## config.mk

```make
export PLATFORM = ihp-sg13g2
export DESIGN_NAME = filtro_debounce
export DESIGN_NICKNAME = d
export VERILOG_FILES = /design/src/rtl/debounce_pkg.sv /design/src/rtl/debounce_canal.sv /design/src/rtl/filtro_debounce.sv
export SDC_FILE = /design/constraint.sdc
export NUM_CORES = 1
export LEC_CHECK = 0
export BUFFER_PORTS_ARGS = -buffer_cell sg13g2_buf_2
export CAP_MARGIN = 20
export CORE_AREA = 20 20 83 86
export CTS_CLUSTER_SIZE = 8
export DETAILED_ROUTE_END_ITERATION = 12
export DIE_AREA = 0 0 103 106
export SYNTH_ARGS = -nofsm -noshare
export SYNTH_HDL_FRONTEND = slang
export SYNTH_SLANG_ARGS = --single-unit
export TNS_END_PERCENT = 20
```

## constraint.sdc

```tcl
create_clock -name clk -period 0.8 [get_ports clk]
set_clock_uncertainty 0.15 [all_clocks]
set_input_delay 0.2 -clock clk [delete_from_list [all_inputs] [get_ports clk]]
set_output_delay 0.2 -clock clk [all_outputs]
set_load 0.05 [all_outputs]
```

## src/rtl/debounce_pkg.sv

```systemverilog
// debounce_pkg: shared constants, state type and counter-width helper for the
// two-channel input conditioner (filtro_debounce / debounce_canal).
//   ESTAVEL_PADRAO : default number of consecutive disagreeing cycles to switch
//   N_CANAIS       : default channel count
//   estado_t       : per-channel stable level (the debounced output itself)
//   largura_cnt()  : width of the debounce counter for a given ESTAVEL
package debounce_pkg;

  localparam int ESTAVEL_PADRAO = 4;
  localparam int N_CANAIS       = 2;

  // The per-channel state machine is held in the output flop: the two stable
  // levels are the only states, the counter just measures how long s2 has
  // disagreed with the current one.
  typedef enum logic {
    ESTAVEL_0 = 1'b0,
    ESTAVEL_1 = 1'b1
  } estado_t;

  // Counter must hold 0..ESTAVEL-1. Clamp to 1 bit so an out-of-range
  // parameter still elaborates to a legal width.
  function automatic int largura_cnt(input int estavel);
    return (estavel < 2) ? 1 : $clog2(estavel);
  endfunction

endpackage

```

## src/rtl/debounce_canal.sv

```systemverilog
// debounce_canal: one channel of the input conditioner.
//   clk   : rising-edge clock
//   rst   : synchronous, active-high reset (clears s1, s2, cnt, saida)
//   bruto : raw asynchronous input
//   saida : debounced, registered level
// Two-flop synchroniser followed by a disagreement counter. saida only follows
// s2 after ESTAVEL consecutive cycles of disagreement; one agreeing cycle
// drops the counter back to zero.
module debounce_canal
  import debounce_pkg::*;
#(
  parameter int ESTAVEL = ESTAVEL_PADRAO
) (
  input  logic clk,
  input  logic rst,
  input  logic bruto,
  output logic saida
);

  localparam int            CW      = largura_cnt(ESTAVEL);
  localparam logic [CW-1:0] CNT_MAX = CW'(ESTAVEL - 1);

  logic          s1;
  logic          s2;
  logic [CW-1:0] cnt;
  estado_t       estado;

  always_ff @(posedge clk) begin
    if (rst) begin
      s1     <= 1'b0;
      s2     <= 1'b0;
      cnt    <= '0;
      estado <= ESTAVEL_0;
    end else begin
      s1 <= bruto;
      s2 <= s1;
      if (s2 == logic'(estado)) begin
        cnt <= '0;
      end else if (cnt < CNT_MAX) begin
        cnt <= cnt + 1'b1;
      end else begin
        // ESTAVEL-th consecutive disagreeing sample: switch level, restart.
        estado <= estado_t'(s2);
        cnt    <= '0;
      end
    end
  end

  assign saida = logic'(estado);

endmodule

```

## src/rtl/filtro_debounce.sv

```systemverilog
// filtro_debounce: N-channel synchroniser + debouncer feeding detector_borda.
//   clk   : rising-edge clock
//   rst   : synchronous, active-high reset
//   bruto : [N-1:0] raw asynchronous inputs
//   saida : [N-1:0] debounced registered levels (to detector_borda.entrada)
// Channels are fully independent; each is one debounce_canal instance.
module filtro_debounce
  import debounce_pkg::*;
#(
  parameter int N       = N_CANAIS,
  parameter int ESTAVEL = ESTAVEL_PADRAO
) (
  input  logic         clk,
  input  logic         rst,
  input  logic [N-1:0] bruto,
  output logic [N-1:0] saida
);

  for (genvar g = 0; g < N; g++) begin : g_canal
    debounce_canal #(
      .ESTAVEL(ESTAVEL)
    ) u_canal (
      .clk  (clk),
      .rst  (rst),
      .bruto(bruto[g]),
      .saida(saida[g])
    );
  end

endmodule

```

; ---- Yosys cells after proc, flatten, opt, wreduce, memory -nomap -nowiden
; Index checks and enable logic that the tools add are counted.
[word_totals]
regBits = 10
latchBits = 0
ramBits = 0
word_cells = 22
memories = 0
inputBits = 4
out_inout_bits = 2
rom_bits = 0
[classes]
bitwise_logic = 4
multipliers = 0
addsub = 2
shift = 0
n_lt_le_gt_ge = 2
n_reduce_logical = 4
muxes = 0
div = 0
eq_ne = 2
[ops]
columns = operator, n
row1 = 3-bit OR reduction, 2
row2 = "2-bit by 1-bit adder with 2-bit output, second input constant", 2
row3 = "2-bit less-than comparator, second input constant", 2
row4 = 1-bit NOT, 4
row5 = 2-bit AND reduction, 2
row6 = 1-bit equality test, 2

; ---- Depth between registers and ports, before layout
; Gate-level depths: netlist of the first run.
[depth]
ltp_word = 3
depth_mapped = 3
depth_no_buf = 3

; ---- Modules after synthesis
; Synthesis of the first run repeated with hierarchy kept, for this count alone.
[hier_totals]
cells_unflattened = 32
area_unflattened_um2 = 700.4
[by_module_without_submodules]
columns = module, area_each_um2, cells_per_inst, n_inst, seq_area_each_um2
row1 = debounce_canal, 350.2, 16, 2, 244.9

; ---- Worst setup path before layout of the first run
; No wires, ideal clock.
[synth_path]
path_kind = register to output
start = register g_canal[0].u_canal.estado
end = output saida[0]
stages_incl_launch_ff = 2
t_arrival_ns = 0.381
required_ns = 0.450
path_slack_ns = 0.069
n_path_buf = 1
cell_sequence = dfrbpq_1 -> buf_1
[synth_lines]
columns = item, line
row1 = "start, declared", debounce_canal.sv:26  ; estado_t estado;
row2 = "start signal, assigned", debounce_canal.sv:43  ; estado <= estado_t'(s2);
row3 = "end, declared", filtro_debounce.sv:16  ; output logic [N-1:0] saida
; No word-level cell between the ends.

; ---- Worst setup path after layout of the first run
[layout_path]
start = register g_canal[0].u_canal.estado
end = output saida[0]
; No word-level cell between the ends.

==> results.toml, run 1 <==
[timing]
setup_slack_ns = -0.00163
finalSetupViolations = 1
hold_viol = 0
post-route-period-util = 1.00
worst_slew_pin_slew_ns = 0.115
maxSlewViolCount = 0
fin_crit_ns = 0.802
drv_fanout = 0
whs_ns = 0.0419
rsz0062_at_grt = "true"
max_slew_margin = 0.954
max_freq_mhz = 1250

[clocking]
clk_path_buf_depth = 2
clockRootBuffer = "buf_2"
clock_latency_ns = 0.15
cts_tree = "built"
path_clk_slew_ns = 0.05
postCtsHoldBufs = 0
numCtsBuffers = 3
cts_sinks = 10
htree_levels = 1

[synthesis]
syn_inst = 34
synth-compound-area-share = 0.0251
yosysMostFrequentCell = "dfrbpq_1"
yosysTopAreaCellShare = 0.678
synth_common_cells = "dfrbpq_1, nand2_1, nor2b_1, nor3_1, xnor2_1"
synth.area.top_cells = "dfrbpq_1, xnor2_1, nor2b_1, nor3_1, nand2_1"
synth_comb_area_leader = "simple AND/OR/NAND/NOR gates"
synthSimpleGateAreaFrac = 0.166
seq_area_frac_synth = 0.678
synth-main-ff-cell = "dfrbpq_1"
yosysWarnings = 1
syn_area_um2 = 722
synthMuxAreaShare = 0
synth_top_area_cell = "dfrbpq_1"
synth_cell_types = 10
syn_avg_cell_area_um2 = 21.2
ys_ff_latch = 10
synth_xor_area_frac = 0.0804

[die]
fp.dieH_um = 106
rows = 16
die_area_mm2 = 0.0109
tap_cells = 0
start_util = 0.191
pin_count = 6
die_x_um = 103
coreArea_mm2 = 0.00377

[power]
vdd_ir_drop_max_mv = 3.73
finalPower_mw = 0.882
power_leakage_nw = 182
power.density_mw_per_mm2 = 980

[worst_setup_path]
critPathMaxFanout = 3
path_cells = "buf_8"
crit_required_ns = 0.45
cp_top_family = "flip-flops"
cp.arrival_ns = 0.45
slowest_stage = "dfrbpq_2"
end_kind = "primary output"
critPathBufInv = 1
start_kind = "flop"
critPathKind = "flop to primary output"
max_stage_delay_ns = 0.21

[outcome]
outcome = "complete, but fails checks"
violations = "negative setup slack"

[placement]
port_buffers = 5
gp_congestion = 0.481
dp.cells = 46
placed_cell_area_um2 = 818

[global_route]
grt_pass1_vias = 285
grt_use_total = 0.0135
antenna_found_initial = 0
grt_max_degree = 9
grt_pass1_wl_mm = 1.51
grt-ovfl-total = 0

[routing]
wl_per_cell_um = 15.5
drc = 0
wl_metal2_um = 341
wl_metal4_um = 0
metal3_length_um = 450
routed_via_density = 4.53
num_vias = 231
finalWirelength_um = 792
drtIter0Drc = 7
drt_first_pass_iters = 2
ant_nets = 0

[finish]
final_design_area_no_fill_um2 = 900
drive_gt1_frac = 0.235
diodes = 0
final_nets = 57
synthToLayoutAreaGrowth_pct = 24.6
fin_util = 0.238
final_cells = 51
nFillCells = 270

[job]
maxCapViolations = 0

[min_path]
hold_class = "input pin to flop"
[logic make-up (layout without fill, tap and decap cells)]
family,after synthesis,in the layout
AO/OA/AOI/OAI,2,2
XOR/XNOR,4,4
buffers and inverters,3,11
flip-flops,10,10
other,1,10
AND/OR/NAND/NOR,14,14
[registers in the layout, indices dropped and copies added, names as in the netlist]
register	flops
g_canal.u_canal.saida	2
g_canal.u_canal.s2	2
g_canal.u_canal.cnt	4
g_canal.u_canal.s1	2
[worst paths after layout]
| check | cells past startpoint | from | slack (ns) | end |
|---|---|---|---|---|
| worst max-delay path | 1 | g_canal[0].u_canal.saida | -0.002 | saida[0] |
| worst min-delay path | 2 | bruto[1] | 0.04 | g_canal[1].u_canal.s1 |
| worst max register to register | 3 | g_canal[0].u_canal.saida | 0.03 | g_canal[0].u_canal.cnt[1] |
| worst min register to register | 1 | g_canal[1].u_canal.s1 | 0.11 | g_canal[1].u_canal.s2 |
[per-layer routing]
layer | up-vias | part of all wire | track usage
Metal4 | 0 | 0 | 0
Metal2 | 91 | 0.43 | 0.0244
Metal3 | 0 | 0.57 | 0.0286
Metal5 | - | 0 | 0
Metal1 | 140 | - | -
[stage by stage]
step           setup slack [ns]  TNS (ns)
3_5_place_dp             0.0731         0
2_1_floorplan            0.0685         0
3_3_place_gp             0.0741         0
5_1_grt                 -0.0350    -0.118
6_report               -0.00163  -0.00163
4_1_cts                 -0.0200   -0.0200
[what timing repair did]
item	4_1_cts	5_1_grt
pin swaps	0	1
gates resized for setup	6	1
setup buffers	1	1
cloned	0	0
endpoints found under the setup margin	2	4
[cell type report]
class	count	area, um2	area share
clock buffer	3	27.2	0.0302
multi-input combinational	20	203	0.226
sequential	10	494	0.548
tie	10	72.6	0.0806
timing repair buffer	8	103	0.115
[layout by cell type (no fill, tap or decap)]
cell type,n
a21oi_1,2
buf_1,2
buf_2,6
buf_4,1
buf_8,2
dfrbpq_1,8
dfrbpq_2,2
nand2_1,4
nand3_1,2
nor2b_1,4
nor3_1,3
nor3_2,1
tiehi,10
xnor2_1,4
[power breakdown]
part	switching [mW]	internal [mW]
logic	0.0130	0.0127
clock network	0.0928	0.0744
registers	0.00367	0.685
Note: power is estimated with default switching activity, not from simulation.
==> run 2, diff against run 1 <==
Settings changed: CTS_BUF_LIST set to sg13g2_buf_8.
==> run 2 against run 1 <==
  * The run now ends clean
  * Die area unchanged
  * Fmax increased by 4.8%
  * Clock power increased by 130%
  * Flip-flop and latch count unchanged
  * Via count decreased by 0.87%
  * Total power increased by 26%
  * Global-route usage increased by 0.058 points
  * Largest power group unchanged
==> results.toml, run 2 (synthesis gave the netlist of run 1 again) <==
[routing]
num_vias = 229
metal3_length_um = 441
ant_nets = 0
finalWirelength_um = 766
wl_per_cell_um = 15.6
drc = 0
wl_metal2_um = 325
drtIter0Drc = 15
wl_metal4_um = 0
drt_first_pass_iters = 2
routed_via_density = 4.67

[clocking]
cts_tree = "built"
clock_latency_ns = 0.12
cts_resized = 6
clockRootBuffer = "buf_8"
numCtsBuffers = 3
clk_path_buf_depth = 2
htree_levels = 1
postCtsHoldBufs = 0
cts_setup_buffers = 0
cts_sinks = 10
path_clk_slew_ns = 0.02

[die]
fp.dieH_um = 106
die_x_um = 103
tap_cells = 0
rows = 16
die_area_mm2 = 0.0109
start_util = 0.191
pin_count = 6
coreArea_mm2 = 0.00377

[timing]
setup_slack_ns = 0.0353
totalNegativeSetupSlack_ns = 0
finalSetupViolations = 0
hold_viol = 0
max_slew_margin = 0.962
rsz0062_at_grt = "false"
post-route-period-util = 0.956
drv_fanout = 0
worst_slew_pin_slew_ns = 0.0962
maxSlewViolCount = 0
max_freq_mhz = 1310
fin_crit_ns = 0.765

[power]
vdd_ir_drop_max_mv = 3.51
power.density_mw_per_mm2 = 1200
power_leakage_nw = 181

[finish]
regArea_um2 = 494
final_nets = 55
layout_commonest_cell = "tiehi"
nFillCells = 271
multi_input_area_um2 = 196
diodes = 0
final_cell_mix = "tiehi, dfrbpq_1, buf_8"
largest-register = "g_canal.u_canal.cnt"
largest_register_ffs = 4
synthToLayoutAreaGrowth_pct = 27.6
drive_gt1_frac = 0.224

[global_route]
grt_pass1_wl_mm = 1.52
grt_pass1_vias = 276
grt_use_total = 0.0141
grt_max_degree = 9
grt-ovfl-total = 0
antenna_found_initial = 0

[worst_setup_path]
end_kind = "primary output"
slowest_stage = "dfrbpq_2"
cp_top_family = "flip-flops"
cp.arrival_ns = 0.41
crit_required_ns = 0.45
critPathBufInv = 1
critPathMaxFanout = 3
max_stage_delay_ns = 0.20
path_cells = "buf_8"
start_kind = "flop"
critPathKind = "flop to primary output"

[placement]
port_buffers = 5
pre_cts_ws_ns = 0.0731
gp_congestion = 0.481

[outcome]
outcome = "completed"

[job]
maxCapViolations = 0

[min_path]
hold_class = "input pin to flop"
==> run 2: cell types whose count changed in the layout (fill, tap and decap cells not counted), sizes merged <==
cell / before / now
buf: 11 / 9
==> run 2: power by group <==
part	internal (mW)	switching [mW]
sequential	0.691	0.00364
clock	0.275	0.115
combinational	0.0126	0.0125
total	0.979	0.131
==> run 2: per-stage QoR <==
step	instances	cell area, um2	power, mW	hold WS [ns]	util
4_1_cts	49	922	1.12	0.0733	0.244
6_report	49	922	1.11	0.0774	0.244
2_1_floorplan	43	787	0.716	0.0960	-
5_1_grt	49	922	1.15	0.0736	0.244
3_3_place_gp	46	818	0.723	0.0979	0.217
3_5_place_dp	46	818	0.724	0.0975	0.217
==> run 2: metal layers <==
metal	global-route usage	share of wire
Metal2	0.0257	0.42
Metal3	0.0296	0.58
Metal4	0	0
Metal5	0	0
==> run 2: final timing paths <==
kind	start	end	slack, ns	cells after the start
max reg2reg	g_canal[0].u_canal.saida	g_canal[0].u_canal.cnt[1]	0.10	2
max	g_canal[1].u_canal.saida	saida[1]	0.04	1
min	bruto[1]	g_canal[1].u_canal.s1	0.08	2
min reg2reg	g_canal[1].u_canal.s1	g_canal[1].u_canal.s2	0.10	1
==> run 2: layout make-up <==
| cell class | count | share of cell area |
|---|---|---|
| Sequential cell | 10 | 0.535 |
| Timing Repair Buffer | 6 | 0.0965 |
| Multi-Input combinational cell | 20 | 0.213 |
| Clock buffer | 3 | 0.0768 |
| Tie cell | 10 | 0.0787 |
==> run 3, diff against run 2 <==
Settings changed: ABC_AREA set to 1, CTS_BUF_LIST sg13g2_buf_8 to sg13g2_buf_4 sg13g2_buf_8, PLACE_DENSITY_LB_ADDON set to 0.2.
==> run 3 against run 2 <==
  * First-iteration DRC count shrank 73%
  * Sequential share of layout area shrank 1.5 points
  * Routed wire length grew 13%
  * Fmax shrank 3.8%
  * Area after synthesis grew 4.5%
  * Synthesized cell count grew 12%
  * Via count grew 9.6%
  * Design area grew 3.0%
==> results.toml, run 3 <==
[worst_setup_path]
path_cells = "buf_8"
critPathKind = "flop to primary output"
critPathBufInv = 1
cp.arrival_ns = 0.44
rr_worst_depth = 3
max_stage_delay_ns = 0.20
critPathMaxFanout = 2
worstSetupPathDepth = 1
end_kind = "primary output"
crit_required_ns = 0.45
start_kind = "flop"
slowest_stage = "dfrbpq_2"
cp_top_family = "flip-flops"

[finish]
synthToLayoutAreaGrowth_pct = 25.7
nFillCells = 274
layout_commonest_cell = "tiehi"
final_nets = 62
largest_register_ffs = 4
largest-register = "g_canal.u_canal.cnt"
final_design_area_no_fill_um2 = 949
final_cells = 56
diodes = 0
drive_gt1_frac = 0.304
final_cell_mix = "tiehi, dfrbpq_1, nor2_1"

[synthesis]
ys_ff_latch = 10
synth.area.top_cells = "dfrbpq_1, nand2_2, nor2_1, nor2b_1, nor3_1"
synth_cell_types = 11
yosysMostFrequentCell = "dfrbpq_1"
synth_common_cells = "dfrbpq_1, nor2_1, nand2_2, nor2b_1, nor3_1"
syn_area_um2 = 755
syn_avg_cell_area_um2 = 19.9
syn_inst = 38
synth-main-ff-cell = "dfrbpq_1"
yosysWarnings = 1
seq_area_frac_synth = 0.649
synth_top_area_cell = "dfrbpq_1"
yosysTopAreaCellShare = 0.649

[routing]
drt_first_pass_iters = 4
wl_metal4_um = 6
metal3_length_um = 403
ant_nets = 0
wl_metal2_um = 458
routed_via_density = 4.48
wl_per_cell_um = 15.5
num_vias = 251
finalWirelength_um = 868
drtIter0Drc = 4
drc = 0

[global_route]
grt_pass1_vias = 272
grt-ovfl-total = 0
grt_pass1_wl_mm = 1.52
grt_use_total = 0.0145
antenna_found_initial = 0
grt_max_degree = 6

[die]
start_util = 0.200
tap_cells = 0
die_x_um = 103
pin_count = 6
fp.dieH_um = 106
rows = 16
die_area_mm2 = 0.0109
coreArea_mm2 = 0.00377

[timing]
finalSetupViolations = 0
max_freq_mhz = 1260
drv_fanout = 0
maxSlewViolCount = 0
max_slew_margin = 0.958
worst_slew_pin_slew_ns = 0.106
rsz0062_at_grt = "true"
hold_viol = 0
post-route-period-util = 0.994
fin_crit_ns = 0.795

[power]
seq_power_share = 0.722
power_leakage_nw = 179
combPwrFrac = 0.029
power.density_mw_per_mm2 = 1010
vdd_ir_drop_max_mv = 2.53
swShare = 0.124
p_clk_frac = 0.249
p_sw_mw = 0.119
p_int_mw = 0.838

[outcome]
outcome = "completed"

[placement]
dp.cells = 51
port_buffers = 5
placed_cell_area_um2 = 858
hpwl_um = 656
gp_congestion = 0.472

[clocking]
clock_latency_ns = 0.16
clockRootBuffer = "buf_4"
htree_levels = 1
postCtsHoldBufs = 0
path_clk_slew_ns = 0.04
cts_tree = "built"
clk_path_buf_depth = 2
cts_sinks = 10
numCtsBuffers = 3

[job]
maxCapViolations = 0

[min_path]
min_path_cells = 2
hold_class = "input pin to flop"
run 3: per-layer routing:
layer / global-route usage / vias to the layer above / part of all wire
Metal5: 0 / - / 0
Metal4: 0 / 0 / 0.0069
Metal3: 0.0276 / 2 / 0.46
Metal2: 0.0308 / 96 / 0.53
Metal1: - / 153 / -
run 3: what timing repair did:
action                                  CTS  global route
endpoints found under the setup margin    2             4
pin swaps                                 0             1
setup buffers                             2             0
gates cloned                              0             0
resized for setup                         6             0
run 3: per-stage QoR:
stage / utilization / setup slack (ns) / setup TNS (ns) / hold WS [ns] / power (mW)
global route: 0.251 / -0.0216 / -0.0585 / 0.0198 / 0.995
floorplan: - / 0.0717 / 0 / 0.0932 / 0.716
finish: 0.251 / 0.00514 / 0 / 0.0325 / 0.958
detailed placement: 0.227 / 0.0486 / 0 / 0.0998 / 0.726
CTS: 0.251 / -0.00938 / -0.0161 / 0.0258 / 0.974
global placement: 0.227 / 0.0449 / 0 / 0.0980 / 0.726
run 3: path summary, 6_finish.rpt:
path                            startpoint                        end  slack (ns)
hold / removal                    bruto[1]      g_canal[1].u_canal.s1        0.03
hold reg to reg      g_canal[1].u_canal.s1      g_canal[1].u_canal.s2        0.11
setup reg to reg  g_canal[0].u_canal.saida  g_canal[0].u_canal.cnt[0]        0.05
setup / recovery  g_canal[0].u_canal.saida                   saida[0]       0.005
run 3: kinds of logic (layout without fill, tap and decap cells):
kind of cell           Yosys count  count (layout)  share of synthesized area
AND/OR/NAND/NOR                 22              22                      0.269
buffers and inverters            3              12                     0.0337
XOR/XNOR                         2               2                     0.0385
other                            1              10                    0.00962
flip-flops                      10              10                      0.649
run 3: power by group through the flow:
| stage | Clock, mW | Sequential [mW] | Combinational [mW] |
|---|---|---|---|
| floorplan | 0 | 0.698 | 0.0175 |
| global placement | 0 | 0.699 | 0.0270 |
| detailed placement | 0 | 0.699 | 0.0272 |
| CTS | 0.256 | 0.691 | 0.0274 |
| global route | 0.272 | 0.691 | 0.0314 |
| finish | 0.238 | 0.692 | 0.0275 |
run 3: cell type report:
class / count / area, um2 / area share
tie: 10 / 72.6 / 0.0765
timing repair buffer: 8 / 96.2 / 0.101
clock buffer: 3 / 43.5 / 0.0459
inverter: 1 / 10.9 / 0.0115
multi-input combinational: 24 / 232 / 0.245
sequential: 10 / 494 / 0.520
